### src/rtl/mem_arbiter.sv
// Round-robin arbiter sharing one memory port between the CPU core (m0)
// and the boot loader / DMA engine (m1). One transaction is in flight at a
// time. Writes complete in the grant cycle. Reads wait RD_LAT cycles for
// slave data, then spend one DATA cycle returning it to the owner.
module mem_arbiter #(
  parameter int AW     = 16,
  parameter int W      = 32,
  parameter int RD_LAT = 1
) (
  input  logic          clk,
  input  logic          rst,
  input  logic          m0_ren,
  input  logic          m0_wen,
  input  logic [AW-1:0] m0_addr,
  input  logic [W-1:0]  m0_wdata,
  input  logic [3:0]    m0_wr_mask,
  output logic [W-1:0]  m0_rdata,
  output logic          m0_rd_valid,
  output logic          m0_ack,
  input  logic          m1_ren,
  input  logic          m1_wen,
  input  logic [AW-1:0] m1_addr,
  input  logic [W-1:0]  m1_wdata,
  input  logic [3:0]    m1_wr_mask,
  output logic [W-1:0]  m1_rdata,
  output logic          m1_rd_valid,
  output logic          m1_ack,
  output logic          s_ren,
  output logic          s_wen,
  output logic [AW-1:0] s_addr,
  output logic [W-1:0]  s_wdata,
  output logic [3:0]    s_wr_mask,
  input  logic [W-1:0]  s_rdata,
  output logic          err
);

  typedef enum logic [1:0] {IDLE, RD_WAIT, DATA} state_t;

  state_t     state;
  logic       last;
  logic       owner;
  logic [2:0] cnt;

  logic          m0_req;
  logic          m1_req;
  logic          grant_valid;
  logic          winner;
  logic          win_wen;
  logic          win_both;
  logic          owner_ren;
  logic          sel;
  logic          sel_valid;
  logic [AW-1:0] sel_addr;
  logic [W-1:0]  sel_wdata;
  logic [3:0]    sel_mask;

  // Round-robin winner selection; only meaningful in IDLE and never during reset
  always_comb begin
    m0_req      = m0_ren | m0_wen;
    m1_req      = m1_ren | m1_wen;
    grant_valid = !rst && (state == IDLE) && (m0_req || m1_req);
    if (m0_req && m1_req) winner = ~last;
    else                  winner = m1_req;
    win_wen   = winner ? m1_wen : m0_wen;
    win_both  = winner ? (m1_ren & m1_wen) : (m0_ren & m0_wen);
    owner_ren = owner ? m1_ren : m0_ren;
  end

  // Slave port mux: winner in IDLE, registered owner while waiting for read data
  always_comb begin
    sel       = (state == IDLE) ? winner : owner;
    sel_valid = grant_valid || (!rst && (state == RD_WAIT));
    sel_addr  = sel ? m1_addr    : m0_addr;
    sel_wdata = sel ? m1_wdata   : m0_wdata;
    sel_mask  = sel ? m1_wr_mask : m0_wr_mask;
    s_ren     = 1'b0;
    s_wen     = 1'b0;
    s_addr    = '0;
    s_wdata   = '0;
    s_wr_mask = 4'b1111;
    if (sel_valid) begin
      s_addr    = sel_addr;
      s_wdata   = sel_wdata;
      s_wr_mask = sel_mask;
      if (state == IDLE && win_wen) s_wen = (sel_addr != '0);
      else                          s_ren = 1'b1;
    end
  end

  // Master responses: write ack in the grant cycle, read data/ack in DATA
  always_comb begin
    m0_ack      = 1'b0;
    m1_ack      = 1'b0;
    m0_rd_valid = 1'b0;
    m1_rd_valid = 1'b0;
    m0_rdata    = '0;
    m1_rdata    = '0;
    if (grant_valid && win_wen) begin
      m0_ack = ~winner;
      m1_ack = winner;
    end
    if (!rst && state == DATA) begin
      if (owner) begin
        m1_ack      = 1'b1;
        m1_rd_valid = 1'b1;
        m1_rdata    = s_rdata;
      end else begin
        m0_ack      = 1'b1;
        m0_rd_valid = 1'b1;
        m0_rdata    = s_rdata;
      end
    end
  end

  // Transaction FSM with round-robin history, latency counter and sticky error
  always_ff @(posedge clk or posedge rst) begin
    if (rst) begin
      state <= IDLE;
      last  <= 1'b1;
      owner <= 1'b0;
      cnt   <= '0;
      err   <= 1'b0;
    end else begin
      case (state)
        IDLE: begin
          if (grant_valid) begin
            last <= winner;
            if (win_both) err <= 1'b1;
            if (!win_wen) begin
              owner <= winner;
              cnt   <= 3'(RD_LAT - 1);
              state <= (RD_LAT > 1) ? RD_WAIT : DATA;
            end
          end
        end
        RD_WAIT: begin
          if (!owner_ren) err <= 1'b1;
          cnt <= cnt - 3'd1;
          if (cnt == 3'd1) state <= DATA;
        end
        DATA: begin
          if (!owner_ren) err <= 1'b1;
          state <= IDLE;
        end
        default: state <= IDLE;
      endcase
    end
  end

endmodule

### config.mk
export PLATFORM = ihp-sg13g2
export DESIGN_NAME = mem_arbiter
export DESIGN_NICKNAME = d
export VERILOG_FILES = /design/src/rtl/mem_arbiter.sv
export SDC_FILE = /design/constraint.sdc
export NUM_CORES = 1
export LEC_CHECK = 0
export CORE_MARGIN = 24
export CORE_UTILIZATION = 30
export DETAILED_ROUTE_END_ITERATION = 7
export DONT_BUFFER_PORTS = 1
export SETUP_SLACK_MARGIN = 0.1
export SYNTH_ARGS = -nofsm -noshare
export SYNTH_HDL_FRONTEND = slang
export SYNTH_SLANG_ARGS = --single-unit
### constraint.sdc
create_clock -name clk -period 0.9 [get_ports clk]
set_input_delay 0.135 -clock clk [delete_from_list [all_inputs] [get_ports clk]]
set_output_delay 0.135 -clock clk [all_outputs]
set_load 0.03 [all_outputs]
==> results of run 1 <==
area by class of cell:
type | count | area [µm²]
Fill cell | 545 | 4280
Inverter | 8 | 59.9
Multi-Input combinational cell | 264 | 3080
Timing Repair Buffer | 118 | 2520
Sequential cell | 4 | 201
Clock buffer | 4 | 50.8
cells in the final DEF (no fill, tap or decap), types with 2 or more instances in the layout:
cell type / count
and2_2: 64
and3_2: 2
nor3_2: 4
buf_8: 40
or3_1: 2
buf_1: 34
a22oi_1: 2
nand3_1: 4
nand3b_1: 53
and2_1: 3
nand2_1: 5
o21ai_1: 55
buf_2: 11
inv_2: 2
or2_1: 2
buf_4: 13
nor4_1: 8
buf_16: 24
a21oi_2: 50
dfrbpq_2: 3
inv_1: 5
mux2_1: 2
how the worst max path moves through the flow:
stage | to | slack (ps)
after CTS | s_wdata[0] | -420
after global routing | s_addr[14] | -480
final | s_wdata[4] | -410
after global placement | s_addr[15] | -260
after detailed placement | s_wdata[13] | -410
after floorplan | s_wr_mask[0] | -200
where the power goes:
group          internal [W]  switching, W
clock network      0.000134     0.0000550
logic               0.00144       0.00126
registers          0.000281     0.0000239
timing repair:
item,CTS,global route
setup endpoints to repair,126,126
endpoints found under the hold margin,0,0
setup buffers,19,4
gates resized for setup,73,14
pin swaps,83,47
flip-flops by register name, summed over array words and instances (netlist names):
register  flops
state         1
last          1
owner         1
err           1
layer usage:
metal	track usage [%]	part of all wire (%)	wire length, µm	vias up
Metal4	0.116	2.7	460	0
Metal3	14.2	42	7340	90
Metal5	0	0	0	-
Metal2	24.4	55	9540	1269
Metal1	-	-	-	1287
critical path, delay by kind of cell, from the launching register on:
| kind | cells | cell delay (ps) |
|---|---|---|
| buffers and inverters | 5 | 400 |
| AO/OA/AOI/OAI | 3 | 440 |
| flip-flops | 1 | 180 |
metrics by stage:
stage | TNS, ps | setup slack [ps] | cell area [µm²] | total power (W) | hold WS [ps]
6_report | -39510 | -408 | 5910 | 0.00318 | 270
5_1_grt | -46170 | -478 | 5910 | 0.00334 | 290
4_1_cts | -39380 | -419 | 5700 | 0.00308 | 237
3_5_place_dp | -15170 | -407 | 4720 | 0.00237 | 365
3_3_place_gp | -13080 | -258 | 4710 | 0.00232 | 362
2_1_floorplan | -5760 | -201 | 3760 | 0.00169 | 288
kinds of logic after synthesis:
| kind of cell | Yosys count |
|---|---|
| muxes | 2 |
| buffers and inverters | 45 |
| and+or+nand+nor | 151 |
| DFF | 4 |
| AOI/OAI and AO/OA | 111 |
==> impl_metrics.ini, run 1 <==
[floorplanning]
die_y_um = 152
well_tap_count = 0
dieWidth_um = 152
effective_utilization_at_floorplan_pct = 31.7
total_core_area_um2 = 10200
io_pins = 265
design.die.area_um2 = 23000
placement_rows = 26

[outcome]
failed_checks = negative setup slack
outcome = complete, but fails checks

[clocking]
numClockSinks = 4
cts.htree.levels = 1
worst_setup_hold_path_clk_slew_ps = 30
cts_tree = done
clockBufferDepth = 2
total_of_hold_buffers_inserted_after_clock_tree_synthesis = 0
tritoncts.num_buffers = 3
insertion_delay_ps = 160
cts_root_buffer = buf_4

[placement]
post-dp-hpwl_um = 14700
place.detailed.instances = 371
gp_routability_congestion = 0.678
buffer_ports.inserted = 0

[worst_setup_path]
path_type_of_the_worst_setup_path = register to primary output
reg_to_reg_end = owner
r2r_slack_ps = -200
rr_startpoint = last
crit_path_top_delay_cell = a221oi_1
path_cells = inv_2 > a221oi_1 > buf_8 > buf_16 > buf_16 > buf_8 > o21ai_1 > a21oi_2
cp_data_required_time_ps = 760
worst_setup_path_startpoint = last
arr_time_crit_path_ps = 1170
r2r_cells = 9
crit_path_start_kind = register
cp_slowest_stage_delay_ps = 190
cp_max_fo = 8
timing.critical_path.to_type = primary output

[grt]
grt_overflow = 0
grt_max_degree = 9
grt_pass1_vias = 2656
antenna_found_initial = 0
groute.usage.overall_pct = 9.38
grt_pass1_wl_um = 23800

[routing]
detail_route.drc_violations = 0
antenna_violating_nets_post_route = 0
viasPerCell = 6.65
dr.first_iter.drc_count = 208
first_pass_iters = 4
detail_route.wirelength_um = 17300
routedWlPerCell_um = 43.6
vias = 2646

[finish]
instances_no_fill = 398
antenna-diode-count = 0
layout-drive-gt1-share_pct = 54.3
nets = 541
utilization_pct = 58.0
areaGrowthSynthToFinish_pct = 82.8

[hold_path]
hold_path_startpoint = m0_ren
worst_hold_path.endpoint = err
min_path_cells = 3
worst_hold_path_type = primary input to register

[sta]
grt_setup_unrepaired = true
final.setup_skew_ps = 6.01
drv_fanout = 0
relSlewSlack_pct = 91.8
fin_ws_ps = -408
max_slew.worst_pin.slew_ps = 205
final_setup_violation_count = 124
min_period_over_period_pct = 145
hold_violations = 0
min_period_ps = 1310
max_clock_freq_mhz = 765
final_max_slew_viol_count = 0

[synth]
syn_area_um2 = 3230
synth_top_area_share_pct = 20.8
synth.cells.most_frequent = and2_1 (67), o21ai_1 (55), nand3b_1 (53)
synth_most_common_cell = and2_1
area_share_of_and_or_nand_nor_cells_after_synthesis_pct = 49.4
muxShareOfSynthArea_pct = 1.12
synth_area_leader_cell = nand3b_1
postSynthRegisterBits = 4
largest_family_of_logic_cells_by_synthesized_area = simple AND/OR/NAND/NOR gates
syn-mean-instance-area_um2 = 10.3
synth.lib_cells_used.distinct = 24
synth_compound_area_share_pct = 31.7
synth_area_leaders = nand3b_1 (21%), and2_1 (19%), o21ai_1 (15%)
ys_warns = 1
synth-main-ff-cell = dfrbpq_1
syn-num-nets = 455
synth_sequential_area_ratio_pct = 6.06
post_synth_xor_area_fraction_pct = 0
syn_inst = 313

[power_and_ir_drop]
powerDensity_nw_per_um2 = 539
static-leakage-power_nw = 348
ir_worst_vdd_v = 0.00428

[flow_run]
maxCapViolCount = 0
Note: power is estimated with default switching activity, not from simulation.
==> run 2: changes to the inputs <==
SETUP_SLACK_MARGIN = default   (was 0.1)
SLEW_MARGIN = 5   (was default)
==> run 2 against run 1 <==
Net effect: the flow still finishes with violations (negative setup slack); clock power barely moved; first-iteration DRC count is 0.48% lower; core utilization shrank 2.5 points; critical endpoint is now s_wr_mask[3].
==> impl_metrics.ini, run 2 (synthesis results as in run 1) <==
[floorplanning]
dieWidth_um = 152
die_y_um = 152
io_pins = 265
effective_utilization_at_floorplan_pct = 31.7
design.die.area_um2 = 23000
well_tap_count = 0
total_core_area_um2 = 10200
placement_rows = 26

[worst_setup_path]
critical_path.most_common_cell = buf_16
path_cells = inv_2 > a221oi_1 > buf_2 > buf_16 > buf_16 > buf_8 > nand3b_1 > nand3_1 > buf_4
r2r_cells = 8
rr_startpoint = last
timing.critical_path.to_type = primary output
cp_max_fo = 7
worstPathBufferInverterCount = 6
r2r_slack_ps = -130
reg_to_reg_end = owner
path_delay_family = buffers and inverters
cp_slowest_stage_delay_ps = 190
arr_time_crit_path_ps = 1160
crit_path_top_delay_cell = dfrbpq_2
path_type_of_the_worst_setup_path = register to primary output
cp_data_required_time_ps = 760
crit_path_start_kind = register

[finish]
nets = 539
seq_area_um2 = 201
multi_input_comb_area_um2 = 3070
final_cell_mix = and2_2 (65), o21ai_1 (55), nand3b_1 (53), buf_8 (53), a21oi_2 (50)
antenna-diode-count = 0
layout-drive-gt1-share_pct = 54.8
filler_cell_count = 571
final_common_cell = and2_2
areaGrowthSynthToFinish_pct = 75.0
utilization_pct = 55.5

[hold_path]
hold_path_startpoint = m0_ren
worst_hold_path_type = primary input to register
min_path_cells = 3
worst_hold_path.endpoint = err

[sta]
fin_ws_ps = -395
drv_fanout = 0
max_clock_freq_mhz = 772
final_max_slew_viol_count = 0
min_period_over_period_pct = 144
min_period_ps = 1290
final_setup_violation_count = 124
fin_hold_ws_ps = 220
grt_setup_unrepaired = true
max_slew.worst_pin.slew_ps = 209
final.setup_skew_ps = 3.09
hold_violations = 0
relSlewSlack_pct = 91.7
total_neg_setup_slack_ps = -30920

[routing]
first_pass_iters = 4
antenna_violating_nets_post_route = 0
viasPerCell = 6.76
dr.first_iter.drc_count = 207
vias = 2677
detail_route.drc_violations = 0
routedWlPerCell_um = 43.6
detail_route.wirelength_um = 17300

[placement]
buffer_ports.inserted = 0
gp_routability_congestion = 0.713
post-dp-hpwl_um = 14600

[outcome]
outcome = complete, but fails checks
failed_checks = negative setup slack

[clocking]
tritoncts.num_buffers = 3
cts_tree = done
total_of_hold_buffers_inserted_after_clock_tree_synthesis = 0
numClockSinks = 4
worst_setup_hold_path_clk_slew_ps = 30
cts_root_buffer = buf_4
insertion_delay_ps = 160
clockBufferDepth = 2
cts.htree.levels = 1

[power_and_ir_drop]
powerDensity_nw_per_um2 = 542
fin_total_pwr_w = 0.00306
ir_worst_vdd_v = 0.0122
static-leakage-power_nw = 355

[grt]
grt_pass1_wl_um = 23600
antenna_found_initial = 0
grt_pass1_vias = 2615
grt_max_degree = 9
groute.usage.overall_pct = 9.28
grt_overflow = 0

[flow_run]
maxCapViolCount = 0
run 2: cell types whose count changed in the layout (fill, tap and decap cells not counted), moves of 2 or more:
cell    change
buf_16     -11
buf_8      +13
buf_4       -2
buf_2       +2
buf_1       -4
run 2: metrics by stage:
stage	cells	cell area, µm²	setup WS, ps
after global routing	396	5650	-474
after global placement	379	4650	-298
after CTS	396	5460	-367
final	396	5650	-395
after floorplan	313	3630	-201
after detailed placement	379	4650	-320
run 2: cell type report:
class                           count  share of cell area (%)
Sequential cell                     4                    3.56
Inverter                            8                   0.899
Clock buffer                        4                   0.899
Multi-Input combinational cell    264                    54.2
Timing Repair Buffer              116                    40.4
run 2: report_power, final:
group | total, W | internal [W] | switching [W]
registers | 0.000301 | 0.000281 | 0.0000204
clock network | 0.000191 | 0.000134 | 0.0000576
logic | 0.00257 | 0.00132 | 0.00125
total | 0.00306 | 0.00174 | 0.00132
run 2: routing by layer:
layer   global-route usage, %  wire length, µm
Metal2                   23.7             9170
Metal3                   14.2             7530
Metal4                  0.387              561
Metal5                      0                0
run 2: worst reg2reg max path, stage by stage, from the launching register on:
cell,delay [ps]
dfrbpq_2,180
buf_1,80
buf_8,80
nand2_2,30
a21oi_2,70
buf_1,80
o21ai_1,110
buf_2,110
mux2_1,160
run 2: repair_timing:
item / CTS / global route
gates resized for setup: 98 / 19
setup endpoints to repair: 125 / 124
pin swaps: 110 / 36
setup buffers: 14 / 3
gates cloned: 0 / 0
run 2: worst max-delay path by stage:
| stage | start | end | slack, ps | cells after the start |
|---|---|---|---|---|
| floorplan | m0_ren | s_wr_mask[0] | -200 | 7 |
| global placement | m0_ren | s_wr_mask[3] | -300 | 8 |
| detailed placement | m0_ren | s_wr_mask[1] | -320 | 8 |
| CTS | last | s_wr_mask[1] | -370 | 9 |
| global route | last | s_wr_mask[3] | -470 | 9 |
| finish | last | s_wr_mask[3] | -390 | 9 |
==> run 3: changes to the inputs <==
ABC_AREA = 1   (was default)
CTS_CLUSTER_SIZE = 8   (was default)
==> run 3 against run 2 <==
Net effect: the run still ends with negative setup slack unresolved; clock skew decreased by 2.7 ps; combinational power increased by 59%; sequential power about the same; fmax decreased by 4.2%; via count grew 14%; critical path type unchanged; critical endpoint is now s_wen.
==> impl_metrics.ini, run 3 <==
[sta]
fin_hold_ws_ps = 189
min_period_ps = 1350
fin_ws_ps = -451
min_period_over_period_pct = 150
final_max_slew_viol_count = 0
max_slew.worst_pin.slew_ps = 196
final.setup_skew_ps = 0.382
hold_violations = 0
max_clock_freq_mhz = 740
drv_fanout = 0
relSlewSlack_pct = 92.2
grt_setup_unrepaired = true
total_neg_setup_slack_ps = -35500
final_setup_violation_count = 126

[hold_path]
hold_path_startpoint = m1_ren
min_path_cells = 2
worst_hold_path.endpoint = err
worst_hold_path_type = primary input to register

[finish]
nets = 680
areaGrowthSynthToFinish_pct = 142
layout-drive-gt1-share_pct = 64.4
final_cell_mix = buf_8 (108), inv_1 (76), nor3_2 (67)
antenna-diode-count = 0
utilization_pct = 74.7
final_common_cell = buf_8

[synth]
syn_inst = 368
syn-mean-instance-area_um2 = 8.95
ys_warns = 1
synth-main-ff-cell = dfrbpq_1
synth.lib_cells_used.distinct = 22
synth_area_leader_cell = nor3_1
synth_top_area_share_pct = 18.5
synth_sequential_area_ratio_pct = 5.95
synth_area_leaders = nor3_1 (18%), inv_1 (14%), o21ai_1 (11%)
synth.cells.most_frequent = inv_1 (84), nor3_1 (67), o21ai_1 (40)
synth_most_common_cell = inv_1
syn_area_um2 = 3290
postSynthRegisterBits = 4
syn-num-nets = 510

[clocking]
numClockSinks = 4
insertion_delay_ps = 160
cts.htree.levels = 1
tritoncts.num_buffers = 3
cts_tree = done
worst_setup_hold_path_clk_slew_ps = 30
cts_root_buffer = buf_4
total_of_hold_buffers_inserted_after_clock_tree_synthesis = 0
clockBufferDepth = 2

[routing]
antenna_violating_nets_post_route = 0
detail_route.wirelength.metal2_um = 11700
vias = 3056
routedWlPerCell_um = 35.8
first_pass_iters = 4
viasPerCell = 5.69
detail_route.drc_violations = 0
metal4_length_um = 476
detail_route.wirelength_um = 19200
metal3_wirelength_um = 7000
dr.first_iter.drc_count = 171

[floorplanning]
effective_utilization_at_floorplan_pct = 30.8
dieWidth_um = 153
design.die.area_um2 = 23300
placement_rows = 27
io_pins = 265
die_y_um = 153
total_core_area_um2 = 10700
well_tap_count = 0

[worst_setup_path]
rr_startpoint = last
cp_data_required_time_ps = 760
cp_slowest_stage_delay_ps = 180
critical_path.most_common_cell = nand2_2
path_delay_family = simple AND/OR/NAND/NOR gates
timing.critical_path.to_type = primary output
r2r_slack_ps = -260
crit_path_top_delay_cell = dfrbpq_1
cp_max_fo = 8
worstPathBufferInverterCount = 3
crit_path_start_kind = register
path_cells = inv_2 > nand2_2 > nand3_1 > buf_2 > buf_8 > nand3_1 > nand2_2 > nand2_2 > nor2_2 > nand2_2 > nor2_2 > nor2b_2
r2r_cells = 11
reg_to_reg_end = err
arr_time_crit_path_ps = 1220
path_type_of_the_worst_setup_path = register to primary output

[grt]
grt_pass1_wl_um = 25900
groute.usage.overall_pct = 10.3
grt_pass1_vias = 3027
gr-max-usage-layer = Metal2
grt_overflow = 0
antenna_found_initial = 0
gr-usage-metal4_pct = 0.174
grt_max_degree = 18
metal3_usage_pct = 13.7
globalRoutemetal2Util_pct = 29.0

[power_and_ir_drop]
static-leakage-power_nw = 291
ir_worst_vdd_v = 0.00610
powerDensity_nw_per_um2 = 574

[flow_run]
maxCapViolCount = 0

[placement]
gp_routability_congestion = 0.651
post-dp-hpwl_um = 16500
buffer_ports.inserted = 0

[outcome]
outcome = complete, but fails checks
failed_checks = negative setup slack
-- run 3: cell count changes after synthesis, sizes merged, moves of 5 or more --
| cell | previous run | this run |
|---|---|---|
| inv | 8 | 86 |
| and2 | 67 | 0 |
| nor3 | 4 | 67 |
| nand3b | 53 | 11 |
| nand2 | 5 | 35 |
| nor2 | 1 | 28 |
| nand2b | 0 | 16 |
| o21ai | 55 | 40 |
| a21oi | 51 | 37 |
| nor4 | 9 | 0 |
| buf | 37 | 32 |
-- run 3: worst max-delay path by stage --
stage,to,cells after the start,startpoint
after global routing,s_wen,12,last
after global placement,s_wen,13,m0_wen
after CTS,s_wen,12,last
after floorplan,s_wr_mask[0],7,m1_ren
after detailed placement,s_wen,12,last
final,s_wen,12,last
-- run 3: power by group --
group	internal [W]	switching, W	total, W
Sequential	0.000281	0.0000177	0.000298
Clock	0.000134	0.0000593	0.000193
Combinational	0.00204	0.00205	0.00409
-- run 3: kinds of logic (layout without fill, tap and decap cells) --
group	after synthesis	after routing	share of synthesized area, %
flops	4	4	5.95
simple gates	165	165	48.2
compound gates	81	81	22.6
buf+inv	118	287	23.3
-- run 3: layout make-up --
type	count	area (µm²)
clock buffers	4	50.8
fillers	466	2700
inverters	86	512
multi-input cells	246	3150
flip-flops and latches	4	198
repair buffers	197	4070
-- run 3: what timing repair did --
| item | CTS | global route |
|---|---|---|
| gates cloned | 0 | 0 |
| setup buffers | 16 | 19 |
| setup endpoints to repair | 125 | 126 |
| pin swaps | 66 | 39 |
| resized for setup | 86 | 44 |
-- run 3: metal layers --
layer   vias up  share of wire [%]
Metal1     1507                  -
Metal2     1463                 61
Metal3       84                 36
Metal4        2                2.5
Metal5        -              0.036
-- run 3: metrics by stage --
stage	cell area [µm²]	setup slack, ps	total power, W	cells
2_1_floorplan	4210	-186	0.00219	368
3_3_place_gp	6700	-209	0.00327	513
3_5_place_dp	6700	-262	0.00338	513
4_1_cts	7550	-418	0.00415	526
5_1_grt	7980	-537	0.00479	537
6_report	7980	-451	0.00458	537
